File: config.mk
export PLATFORM = asap7
export DESIGN_NAME = ff_pipe_flat
export DESIGN_NICKNAME = d
export VERILOG_FILES = /design/src/rtl/ff_pipe_pkg.sv /design/src/rtl/ff_pipe_if.sv /design/src/rtl/ff_pipe_stage.sv /design/src/rtl/ff_pipe.sv /design/src/flat_wrapper.sv
export SDC_FILE = /design/constraint.sdc
export NUM_CORES = 1
export LEC_CHECK = 0
export ABC_AREA = 1
export BUFFER_PORTS_ARGS = -buffer_cell BUFx3_ASAP7_75t_R
export CAP_MARGIN = 20
export CORE_ASPECT_RATIO = 0.75
export CORE_MARGIN = 2.5
export CORE_UTILIZATION = 53
export CORNER = BC
export CTS_CLUSTER_DIAMETER = 10
export DETAILED_ROUTE_END_ITERATION = 7
export PLACE_DENSITY = 0.77
export SETUP_SLACK_MARGIN = 2.0
export SYNTH_ARGS = -nofsm -noshare
export SYNTH_HDL_FRONTEND = slang
export SYNTH_HIERARCHICAL = 1
export SYNTH_MINIMUM_KEEP_SIZE = 0
export SYNTH_SLANG_ARGS = --single-unit
File: constraint.sdc
# times in ps, capacitances in fF
create_clock -name clk -period 170 [get_ports clk]
set_input_delay 8.5 -clock clk [delete_from_list [all_inputs] [get_ports clk]]
set_output_delay 8.5 -clock clk [all_outputs]
set_load 1 [all_outputs]
File: src/rtl/ff_pipe_pkg.sv
// Shared constants and helpers for counted register pipes.
// The count width is derived once here so every counted pipe sizes it identically.
package ff_pipe_pkg;

  function automatic int clog2(input int value);
    int result;
    result = 0;
    for (int i = 0; i < 32; i++) begin
      if ((1 << result) < value) begin
        result = result + 1;
      end
    end
    return result;
  endfunction

  // Wide enough to hold every occupancy from 0 to depth inclusive.
  function automatic int count_width(input int depth);
    return clog2(depth + 1);
  endfunction

endpackage

File: src/rtl/ff_pipe_if.sv
// Valid/ready bus around a register pipe: producer side, consumer side and the occupancy count.
interface ff_pipe_if #(
  parameter int WIDTH = 8,
  parameter int CW    = ff_pipe_pkg::count_width(3)
);

  logic [WIDTH-1:0] in_data;
  logic             in_valid;
  logic             in_ready;
  logic [WIDTH-1:0] out_data;
  logic             out_valid;
  logic             out_ready;
  logic [CW-1:0]    count;

  modport master (
    output in_data, in_valid, out_ready,
    input  in_ready, out_data, out_valid, count
  );

  modport slave (
    input  in_data, in_valid, out_ready,
    output in_ready, out_data, out_valid, count
  );

endinterface

File: src/rtl/ff_pipe_stage.sv
// One pipe stage: a valid bit plus a data word, cleared by reset or flush.
// Data only moves when the upstream word is valid, so bubbles never overwrite held data.
module ff_pipe_stage
  import ff_pipe_pkg::*;
#(
  parameter int               WIDTH    = 8,
  parameter logic [WIDTH-1:0] RST_DATA = '0
) (
  input  logic             clk,
  input  logic             rst_n,
  input  logic             clr,
  input  logic             en,
  input  logic             up_valid,
  input  logic [WIDTH-1:0] up_data,
  output logic             valid,
  output logic [WIDTH-1:0] data
);

  always_ff @(posedge clk or negedge rst_n) begin
    if (!rst_n) begin
      valid <= 1'b0;
      data  <= RST_DATA;
    end else if (clr) begin
      valid <= 1'b0;
      data  <= RST_DATA;
    end else if (en) begin
      valid <= up_valid;
      if (up_valid) begin
        data <= up_data;
      end
    end
  end

endmodule

File: src/rtl/ff_pipe.sv
// Chain of DEPTH valid/data stages with valid/ready backpressure, sync flush and a registered count.
module ff_pipe
  import ff_pipe_pkg::*;
#(
  parameter int               WIDTH    = 8,
  parameter int               DEPTH    = 3,
  parameter logic [WIDTH-1:0] RST_DATA = '0
) (
  input  logic      clk,
  input  logic      rst_n,
  input  logic      clr,
  ff_pipe_if.slave  bus
);

  localparam int CW = count_width(DEPTH);

  logic [DEPTH-1:0] v;
  logic [WIDTH-1:0] d [DEPTH];
  logic [DEPTH:0]   r;
  logic [CW-1:0]    count;
  logic             in_xfer;
  logic             out_xfer;

  // A stage can advance when it is empty or everything downstream of it can advance.
  always_comb begin
    r        = '0;
    r[DEPTH] = bus.out_ready;
    for (int i = DEPTH - 1; i >= 0; i--) begin
      r[i] = ~v[i] | r[i+1];
    end
  end

  for (genvar i = 0; i < DEPTH; i++) begin : g_stage
    if (i == 0) begin : g_first
      ff_pipe_stage #(
        .WIDTH    (WIDTH),
        .RST_DATA (RST_DATA)
      ) u_stage (
        .clk      (clk),
        .rst_n    (rst_n),
        .clr      (clr),
        .en       (r[i]),
        .up_valid (bus.in_valid),
        .up_data  (bus.in_data),
        .valid    (v[i]),
        .data     (d[i])
      );
    end else begin : g_rest
      ff_pipe_stage #(
        .WIDTH    (WIDTH),
        .RST_DATA (RST_DATA)
      ) u_stage (
        .clk      (clk),
        .rst_n    (rst_n),
        .clr      (clr),
        .en       (r[i]),
        .up_valid (v[i-1]),
        .up_data  (d[i-1]),
        .valid    (v[i]),
        .data     (d[i])
      );
    end
  end

  assign bus.in_ready  = r[0] & ~clr;
  assign bus.out_valid = v[DEPTH-1];
  assign bus.out_data  = d[DEPTH-1];
  assign bus.count     = count;

  assign in_xfer  = bus.in_valid & bus.in_ready;
  assign out_xfer = bus.out_valid & bus.out_ready;

  // A flush discards everything, including a word the consumer takes that same cycle.
  always_ff @(posedge clk or negedge rst_n) begin
    if (!rst_n) begin
      count <= '0;
    end else if (clr) begin
      count <= '0;
    end else begin
      count <= count + CW'(in_xfer) - CW'(out_xfer);
    end
  end

endmodule
File: src/flat_wrapper.sv
// flat-port wrapper written by rule: the top's interface ports become plain ports
module ff_pipe_flat import ff_pipe_pkg::*;
#(
  parameter int               WIDTH    = 8,
  parameter int               DEPTH    = 3,
  parameter logic [WIDTH-1:0] RST_DATA = '0
)
  (clk, rst_n, clr, bus_in_data, bus_in_valid, bus_out_ready, bus_in_ready, bus_out_data, bus_out_valid, bus_count);
  ff_pipe_if #(.WIDTH(WIDTH)) bus_i ();
  input  logic clk;
  input  logic rst_n;
  input  logic clr;
  input wire logic [$bits(bus_i.in_data)-1:0] bus_in_data;
  input wire logic [$bits(bus_i.in_valid)-1:0] bus_in_valid;
  input wire logic [$bits(bus_i.out_ready)-1:0] bus_out_ready;
  output wire logic [$bits(bus_i.in_ready)-1:0] bus_in_ready;
  output wire logic [$bits(bus_i.out_data)-1:0] bus_out_data;
  output wire logic [$bits(bus_i.out_valid)-1:0] bus_out_valid;
  output wire logic [$bits(bus_i.count)-1:0] bus_count;
  assign bus_i.in_data = bus_in_data;
  assign bus_i.in_valid = bus_in_valid;
  assign bus_i.out_ready = bus_out_ready;
  assign bus_in_ready = bus_i.in_ready;
  assign bus_out_data = bus_i.out_data;
  assign bus_out_valid = bus_i.out_valid;
  assign bus_count = bus_i.count;
  ff_pipe #(.WIDTH(WIDTH), .DEPTH(DEPTH), .RST_DATA(RST_DATA)) u_core (.clk(clk), .rst_n(rst_n), .clr(clr), .bus(bus_i));
endmodule
==> results of run 1 <==
==> worst max path at each step <==
stage | end | cells after the start | slack [ps]
after detailed placement | u_core/bus.count[1] | 7 | 6
after global routing | u_core/bus.count[0] | 7 | -2
after CTS | u_core/bus.count[0] | 8 | 4
final | u_core/bus.count[0] | 7 | 4
after floorplan | u_core/bus.count[1] | 7 | 3
after global placement | u_core/bus.count[0] | 8 | 6
==> flip-flops by register name, summed over array words and instances, names as in the netlist <==
register and cells:
u_core/g_stage.g_rest.u_stage/data 16, u_core/g_stage.g_first.u_stage/data 8, u_core/bus.count 2, u_core/g_stage.g_rest.u_stage/valid 2, u_core/g_stage.g_first.u_stage/valid 1
==> worst max-delay path, stage by stage, from the launching register on <==
cell	delay, ps
DFFASRHQNx1	49
INVx2	16
NAND3x1	13
OAI21x1	16
NOR3x1	16
OAI21x1	20
NAND2x1	11
AOI21x1	10
==> repair_timing <==
action	in CTS	in global routing
pin swaps	0	3
hold buffers	18	0
gates cloned	0	0
gates resized for setup	0	1
hold endpoints to repair	40	0
endpoints found under the setup margin	1	10
setup buffers	1	0
==> cell type report <==
| cell class | instances | area share |
|---|---|---|
| well taps | 46 | 0.0394 |
| clock buffers | 7 | 0.0180 |
| inverters | 62 | 0.0814 |
| flip-flops and latches | 29 | 0.323 |
| repair buffers | 51 | 0.128 |
| multi-input cells | 114 | 0.373 |
| tie cells | 29 | 0.0373 |
==> metrics by stage <==
step | setup WS (ps) | hold WS [ps] | setup TNS (ps) | instance area, um^2 | power, mW
after CTS | 3.90 | 0.102 | 0 | 34.0 | 0.458
after global routing | -2.06 | 0.0712 | -3.59 | 34.0 | 0.473
final | 3.84 | 1.11 | 0 | 34.0 | 0.455
after global placement | 5.92 | 18.5 | 0 | 32.0 | 0.291
after detailed placement | 6.43 | 18.0 | 0 | 32.0 | 0.291
after floorplan | 2.81 | -8.40 | 0 | 30.2 | 0.276
==> power by group through the flow <==
stage               logic, mW  clock network (mW)  registers (mW)
finish                  0.116               0.160           0.179
global route            0.123               0.170           0.180
CTS                     0.117               0.162           0.179
detailed placement      0.107                   0           0.184
global placement        0.107                   0           0.184
floorplan              0.0920                   0           0.184
==> metal layers <==
metal,GRT usage,vias up,routed length (um),share of wire
M3,0.0692,55,204,0.45
M7,0,-,0,0
M6,0,0,0,0
M5,0.0178,0,24,0.052
M1,-,759,-,-
M2,0.0829,964,191,0.42
M4,0.0201,21,38,0.083
==> synthesized netlist by cell type <==
cell type	n
INVx1	61
AOI21x1	30
DFFASRHQNx1	29
NAND2x1	26
NOR2x1	16
OAI21x1	16
NAND3x1	13
BUFx12f	6
BUFx6f	6
AND2x2	4
TIEHIx1	4
OA21x2	3
NOR2x2	2
AND2x4	1
INVx3	1
NAND2x2	1
NOR3x1	1
XOR2x2	1
==> kinds of logic after synthesis <==
| group | after synthesis | share of synthesized area |
|---|---|---|
| AO/OA/AOI/OAI | 49 | 0.195 |
| AND/OR/NAND/NOR | 64 | 0.236 |
| XOR/XNOR | 1 | 0.00552 |
| flip-flops | 29 | 0.379 |
| buffers and inverters | 74 | 0.179 |
| other | 4 | 0.00602 |
==> impl_results.md, run 1 <==
- Run status: finished, final reports clean
- I/O Pins: 25
- All-layer global routing usage: 0.0386
- Syn_area_per_cell: around 0.13 um^2
- Antenna Violating Nets Remaining: 0
- VDD IR max: 4.81 mV
- Total iterations of the first detailed-routing run: 2
- Clock Path Buffers: 2
- Final-report max-slew violation count: 0
- Die Width: 13.5 um
- Synth area leaders: DFFASRHQNx1 (38%), AOI21x1 (12%), INVx1 (9.2%)
- Clk root buf: BUFx2
- Critical path class: reg -> reg
- Area occupied by multi-input gates: roughly 13 um^2
- CP Data Arrival Time: between 150 and 200 ps
- TritonCTS clock tree: done
- Sequential area share after synthesis: 0.379
- Synth unique cells: 18
- Placed cells: 312
- ANT cells: 0
- Reg2reg setup slack: around 3.8 ps
- Setup violators final: 0
- Routed via count: around 1.8k
- Pwr dens: 13400 nW/um^2
- Clock power frac: 0.351
- Fmax: ~6.0 GHz
- TritonCTS Sinks: 29
- Port bufs: 24
- Final Skew: between 2 and 3 ps
- Worst-Margin Slew: slightly below 100 ps
- Htree depth: 2
- Die Height: between 10 and 15 um
- Drt wl/cell: roughly 1.4 um
- Full die area: approximately 150 um^2
- Period minus WS final: ~170 ps
- Nets: 305
- Clock buffer count from CTS: 5
- Most frequent cells in the layout: INVx1 (59), BUFx3 (30), AOI21x1 (30)
- Leakage: 16.4 nW
- Core area: around 53 um^2
- Worst min-delay path startpoint: bus_in_data[3]
- Register area: ~11 um^2
- Reg2reg end: u_core/bus.count[0]
- Synth top area share: 0.379
- Routability congestion estimate: about 0.52
- Hold Path Class: in -> reg
- Yosys warning total: 36
- Net Sw Frac: 0.363
- Relative slew slack: 0.698
- Clock Pin Slew Worst Setup and Hold Paths: roughly 20 ps
- Count of max-cap constraint violations: 0
- Largest net degree at the start of global routing: 35
- First-pass GRT wire length: between 700 and 800 um
- Period utilization: 0.977
- Count of standard-cell rows: 23
- Vias/cell: 5.32
- Mapped cell area: 29.0 um^2
- Drt drc: 0
- Reg-to-Reg Start: u_core/g_stage[2].g_rest.u_stage/valid
- Initial DRC Count: 26
- Starting Density: 0.552
- Combinational share of power: 0.255
- Hold EP: u_core/g_stage[0].g_first.u_stage/data[3]
- DP HPWL: approximately 340 um
- Seq cells post-synth: 29
- CP endpoint kind: flop
- Layout area overhead: 17.2%
- Pint: slightly below 0.3 mW
- Critical Path Source Type: flop
- Non-filler cells, final: approximately 340
- Final Hold Fails: 0
- CP Max Fanout: 4
- Fillers: slightly above 300
- GR Overflow Total: 0
- Worst EP required: between 150 and 200 ps
- R2R cell count: 7
- Sw Pwr: roughly 0.17 mW
- RSZ-0062 raised after global routing: yes
- Crit path from: u_core/g_stage[2].g_rest.u_stage/valid
- Worst-Skew Late Latency: between 30 and 40 ps
- Fin util: 0.647
- Share of cells above drive strength 1: 0.250
- Vias in the first global route: ~1.7k
- Commonest non-fill, non-tap cell in the layout: INVx1
- Cell taking the most area after synthesis: DFFASRHQNx1
- Reg power frac: 0.394
- Drt total wl: 458 um
- Synth Instances: about 220
- Hold depth: 6
Note: power is estimated with default switching activity, not from simulation.
==> inputs of run 2 (changes only) <==
--- a/config.mk
+++ b/config.mk
@@ -14,7 +14,7 @@
 export CORNER = BC
 export CTS_CLUSTER_DIAMETER = 10
 export DETAILED_ROUTE_END_ITERATION = 7
-export PLACE_DENSITY = 0.77
+export PLACE_DENSITY_LB_ADDON = 0.2
 export SETUP_SLACK_MARGIN = 2.0
 export SYNTH_ARGS = -nofsm -noshare
 export SYNTH_HDL_FRONTEND = slang
==> impl_results.md, run 2 (synthesis results as in run 1) <==
- Run status: finished, final reports clean
- RSZ-0062 raised after global routing: yes
- Share of cells above drive strength 1: 0.251 (+0.000859)
- Clock Pin Slew Worst Setup and Hold Paths: 20 ps (about the same)
- Htree depth: 2 (unchanged)
- Largest net degree at the start of global routing: 30 (-14%)
- Full die area: 155 um^2 (unchanged)
- Biggest register: u_core/g_stage.g_rest.u_stage/data
- Antenna Violating Nets Remaining: 0 (unchanged)
- CP endpoint kind: flop
- First-pass GRT wire length: 751 um (-4.5%)
- Layout area overhead: 16.7%
- Core area: 52.6 um^2 (unchanged)
- Count of max-cap constraint violations: 0 (unchanged)
- Commonest non-fill, non-tap cell in the layout: INVx1
- Worst EP required: 195 ps (+2 ps)
- Drt wl/cell: 1.35 um (-0.36%)
- Relative slew slack: 0.680 (-0.0178)
- Vias in the first global route: 1632 (-5.0%)
- Drt total wl: 455 um (-0.66%)
- ANT cells: 0 (unchanged)
- Fillers: 308 (-0.65%)
- Pwr dens: 13100 nW/um^2 (-1.7%)
- Clock buffer count from CTS: 5 (unchanged)
- CP Max Fanout: 4 (unchanged)
- Routability congestion estimate: 0.524 (+1.1%)
- Top flop regs: u_core/g_stage.g_rest.u_stage/data (16), u_core/g_stage.g_first.u_stage/data (8)
- Port bufs: 24 (unchanged)
- Worst path cell trace: INVx2 > NAND3x1 > OAI21x1 > NOR3x1 > OAI21x1 > NAND2x1 > AOI21x1
- Die Width: 13.5 um (unchanged)
- Worst path most repeated cell: OAI21x1
- Die Height: 11.4 um (unchanged)
- Starting Density: 0.552 (unchanged)
- Max reg flops: 16 (unchanged)
- VDD IR max: 5.51 mV (+14%)
- Clk root buf: BUFx2
- Area occupied by multi-input gates: 12.7 um^2 (unchanged)
- Leakage: 16.2 nW (-1.3%)
- Setup violators final: 0 (unchanged)
- Initial DRC Count: 42 (+62%)
- Nets: 303 (-0.66%)
- Max incr delay on CP: 49 ps (about the same)
- Worst-Skew Late Latency: 36 ps (about the same)
- Hold Path Class: in -> reg
- Register area: 11.0 um^2 (unchanged)
- Vias/cell: 5.23 (-1.8%)
- Post-route setup TNS: 0 ps (unchanged)
- DR WL M4: 43 um (+13%)
- Final-report max-slew violation count: 0 (unchanged)
- TritonCTS clock tree: done
- Placed cells: 312 (unchanged)
- M2 Wirelength: 188 um (-1.6%)
- I/O Pins: 25 (unchanged)
- Critical-path top delay cell: DFFASRHQNx1
- Period utilization: 0.965 (-0.0120)
- Period minus WS final: 164 ps (-2.03 ps)
- TritonCTS Sinks: 29 (unchanged)
- All-layer global routing usage: 0.0373 (-0.00130)
- Count of standard-cell rows: 23 (unchanged)
- Worst-Margin Slew: 102 ps (+5.70 ps)
- Total iterations of the first detailed-routing run: 3 (+1)
- Critical Path Source Type: flop
- M3 routed WL: 200 um (-2.0%)
- GR Overflow Total: 0 (unchanged)
- CP Data Arrival Time: 189 ps (about the same)
- Routed via count: 1762 (-2.1%)
- Final Hold Fails: 0 (unchanged)
- Non-filler cells, final: 337 (-0.30%)
- Critical path class: reg -> reg
- Clock Path Buffers: 2 (unchanged)
- Fmax: 6.09 GHz (+1.2%)
- DP HPWL: 346 um (+2.4%)
- Most frequent cells in the layout: INVx1 (58), BUFx3 (30), AOI21x1 (30)
- Final Skew: 2.66 ps (+0.126 ps)
- Drt drc: 0 (unchanged)
==> run 2: changes by cell type in the layout (fill, tap and decap cells not counted) <==
cell / previous run / this run
INVx1: 59 / 58
BUFx8: 1 / 0
INVx2: 2 / 3
==> run 2: path summary, 6_finish.rpt <==
kind	cells after the start	start	slack, ps	to
setup / recovery	7	u_core/g_stage[2].g_rest.u_stage/valid	6	u_core/bus.count[0]
hold / removal	4	bus_in_valid	1	u_core/g_stage[0].g_first.u_stage/data[5]
setup reg to reg	7	u_core/g_stage[2].g_rest.u_stage/valid	6	u_core/bus.count[0]
hold reg to reg	1	u_core/bus.count[0]	41	u_core/bus.count[0]
max in group asynchronous	3	rst_n	140	u_core/g_stage[2].g_rest.u_stage/data[7]
min in group asynchronous	3	rst_n	2	u_core/g_stage[0].g_first.u_stage/data[4]
==> run 2: metal layers <==
layer | share of wire | vias to the layer above | global-route usage
M7 | 0 | - | 0
M6 | 0 | 0 | 0
M5 | 0.048 | 0 | 0.0160
M4 | 0.095 | 17 | 0.0186
M3 | 0.44 | 64 | 0.0652
M2 | 0.41 | 925 | 0.0841
M1 | - | 756 | -
==> run 2: area by class of cell <==
cell class                 count  share of cell area
multi-input combinational    114               0.374
sequential                    29               0.324
timing repair buffer          49               0.125
inverter                      62              0.0822
tap                           46              0.0396
tie                           29              0.0374
clock buffer                   8              0.0172
==> run 2: critical path: cells and delay by family, from the launching register on <==
kind	cells	cell delay (ps)
simple gates	3	40
flops	1	49
buf+inv	1	16
compound gates	3	47
==> run 2: power breakdown <==
| part | total (mW) | switching, mW | internal (mW) |
|---|---|---|---|
| registers | 0.179 | 0.00608 | 0.173 |
| logic | 0.116 | 0.0727 | 0.0430 |
| clock network | 0.150 | 0.0883 | 0.0619 |
| total | 0.445 | 0.167 | 0.278 |
==> run 2: per-stage QoR <==
stage / area, um^2 / util / power, mW / setup slack [ps] / hold WS, ps
after floorplan: 30.2 / - / 0.276 / 2.81 / -8.40
after global placement: 32.0 / 0.608 / 0.291 / 7.06 / 17.3
after detailed placement: 32.0 / 0.608 / 0.292 / 6.02 / 17.2
after CTS: 33.8 / 0.641 / 0.446 / 4.29 / 0.249
after global routing: 33.9 / 0.644 / 0.462 / 1.37 / 0.638
final: 33.9 / 0.644 / 0.445 / 5.87 / 1.01
==> run 2: repair_timing <==
action	CTS	global route
hold endpoints to repair	38	0
gates resized for setup	0	2
setup endpoints to repair	0	5
hold buffers	16	0
setup buffers	0	1
==> inputs of run 3 (changes only) <==
--- a/config.mk
+++ b/config.mk
@@ -12,6 +12,7 @@
 export CORE_MARGIN = 2.5
 export CORE_UTILIZATION = 53
 export CORNER = BC
+export CTS_BUF_LIST = BUFx4_ASAP7_75t_R BUFx8_ASAP7_75t_R BUFx16f_ASAP7_75t_R
 export CTS_CLUSTER_DIAMETER = 10
 export DETAILED_ROUTE_END_ITERATION = 7
 export PLACE_DENSITY_LB_ADDON = 0.2
==> impl_results.md, run 3 (synthesis results as in run 1) <==
- Run status: finished, final reports clean
- Fmax: 6.12 GHz (+0.39%)
- Pre-CTS setup slack: 6.02 ps (unchanged)
- GR Overflow Total: 0 (unchanged)
- Clock Path Buffers: 2 (unchanged)
- Worst-Margin Slew: 102 ps (-0.621 ps)
- Worst EP required: 197 ps (+3 ps)
- DP HPWL: 346 um (unchanged)
- I/O Pins: 25 (unchanged)
- Core area: 52.6 um^2 (unchanged)
- Drt drc: 0 (unchanged)
- Design Power: 0.500 mW (+12%)
- Most frequent cells in the layout: INVx1 (58), BUFx3 (30), AOI21x1 (30)
- Starting Density: 0.552 (unchanged)
- First-pass GRT wire length: 784 um (+4.4%)
- Drt wl/cell: 1.37 um (+1.7%)
- Relative slew slack: 0.682 (+0.00194)
- Htree depth: 2 (unchanged)
- Vias in the first global route: 1685 (+3.2%)
- Placed cells: 312 (unchanged)
- Full die area: 155 um^2 (unchanged)
- Finished Cell Area: 34.6 um^2 (+2.0%)
- Drt total wl: 471 um (+3.5%)
- Die Width: 13.5 um (unchanged)
- Clk root buf: BUFx4
- Leakage: 16.7 nW (+3.2%)
- Final-report max-slew violation count: 0 (unchanged)
- Fin worst setup slack: 6.51 ps (+0.635 ps)
- Count of max-cap constraint violations: 0 (unchanged)
- Total iterations of the first detailed-routing run: 3 (unchanged)
- Period utilization: 0.962 (-0.00374)
- Hold Slack: 0.626 ps (-0.386 ps)
- Max incr delay on CP: 47 ps (-2 ps)
- Period minus WS final: 163 ps (-0.636 ps)
- Clock buffer count from CTS: 5 (unchanged)
- Antenna Violating Nets Remaining: 0 (unchanged)
- VDD IR max: 7.01 mV (+27%)
- Placed cell area: 32.0 um^2 (unchanged)
- Layout area overhead: 19.0%
- Port bufs: 24 (unchanged)
- Final Hold Fails: 0 (unchanged)
- Critical-path top delay cell: DFFASRHQNx1
- Initial DRC Count: 43 (+2.4%)
- CP endpoint kind: flop
- Hold Path Class: in -> async
- Final Skew: 1.69 ps (-0.973 ps)
- Nets: 309 (+2.0%)
- Fin util: 0.656 (+0.0127)
- Share of cells above drive strength 1: 0.266 (+0.0151)
- Top flop regs: u_core/g_stage.g_rest.u_stage/data (16), u_core/g_stage.g_first.u_stage/data (8)
- CP delay by family, top: compound AO/OA/AOI/OAI gates
- Worst-Skew Late Latency: 40 ps (+4 ps)
- Non-filler cells, final: 343 (+1.8%)
- Routed via count: 1817 (+3.1%)
- CP Data Arrival Time: 191 ps (+2 ps)
- Setup violators final: 0 (unchanged)
- Max reg flops: 16 (unchanged)
- Largest net degree at the start of global routing: 30 (unchanged)
- Buffer and inverter count on the worst path: 1 (unchanged)
- Commonest non-fill, non-tap cell in the layout: INVx1
- RSZ-0062 raised after global routing: yes
- Count of standard-cell rows: 23 (unchanged)
- Vias/cell: 5.30 (+1.3%)
- CP Max Fanout: 4 (unchanged)
- Worst path most repeated cell: AOI21x1
- All-layer global routing usage: 0.0394 (+0.00208)
- ANT cells: 0 (unchanged)
- Post-route setup TNS: 0 ps (unchanged)
- TritonCTS clock tree: done
- Die Height: 11.4 um (unchanged)
- Clock Pin Slew Worst Setup and Hold Paths: 14 ps (-7 ps)
- Worst path cell trace: INVx2 > NAND2x2 > NOR2x2 > AOI21x1 > AOI21x1 > OAI21x1 > NAND2x1 > AOI21x1
- Critical Path Source Type: flop
- Biggest register: u_core/g_stage.g_rest.u_stage/data
- Critical path class: reg -> reg
- TritonCTS Sinks: 29 (unchanged)
- Routability congestion estimate: 0.524 (unchanged)
- Pwr dens: 14500 nW/um^2 (+10%)
-- run 3: worst min-delay path, stage by stage --
cell and delay [ps]:
BUFx2 10, BUFx3 11, BUFx2 38
-- run 3: final cells by class --
type                    instances  area (um^2)
fillers                       299         18.1
multi-input cells             114         12.7
flip-flops and latches         29         11.0
repair buffers                 55         4.67
inverters                      62         2.78
well taps                      46         1.34
tie cells                      29         1.27
clock buffers                   8        0.816
-- run 3: timing repair --
item,4_1_cts,5_1_grt
setup buffers,0,1
hold endpoints to repair,38,0
hold buffers,22,0
endpoints found under the setup margin,0,5
gates resized for setup,0,2
-- run 3: power by group --
group	leakage, nW	internal [mW]	total, mW	switching, mW
Sequential	3.02	0.174	0.180	0.00606
Clock	0.609	0.112	0.200	0.0886
Combinational	13.1	0.0453	0.119	0.0739
-- run 3: per-layer routing --
metal / routed length (um) / vias up / GRT usage
M1: - / 768 / -
M2: 189 / 959 / 0.0850
M3: 213 / 70 / 0.0707
M4: 43 / 20 / 0.0191
M5: 24 / 0 / 0.0190
M6: 0 / 0 / 0
M7: 0 / - / 0
-- run 3: worst paths after layout --
kind                       slack [ps]                                        end  cells past startpoint                                    from
setup reg to reg                    7                        u_core/bus.count[0]                      8  u_core/g_stage[2].g_rest.u_stage/valid
min in group clk                    5  u_core/g_stage[0].g_first.u_stage/data[1]                      5                          bus_in_data[1]
max in group asynchronous         143   u_core/g_stage[2].g_rest.u_stage/data[7]                      3                                   rst_n
hold / removal                    0.6  u_core/g_stage[0].g_first.u_stage/data[4]                      3                                   rst_n
setup / recovery                    7                        u_core/bus.count[0]                      8  u_core/g_stage[2].g_rest.u_stage/valid
hold reg to reg                    41                        u_core/bus.count[0]                      1                     u_core/bus.count[0]
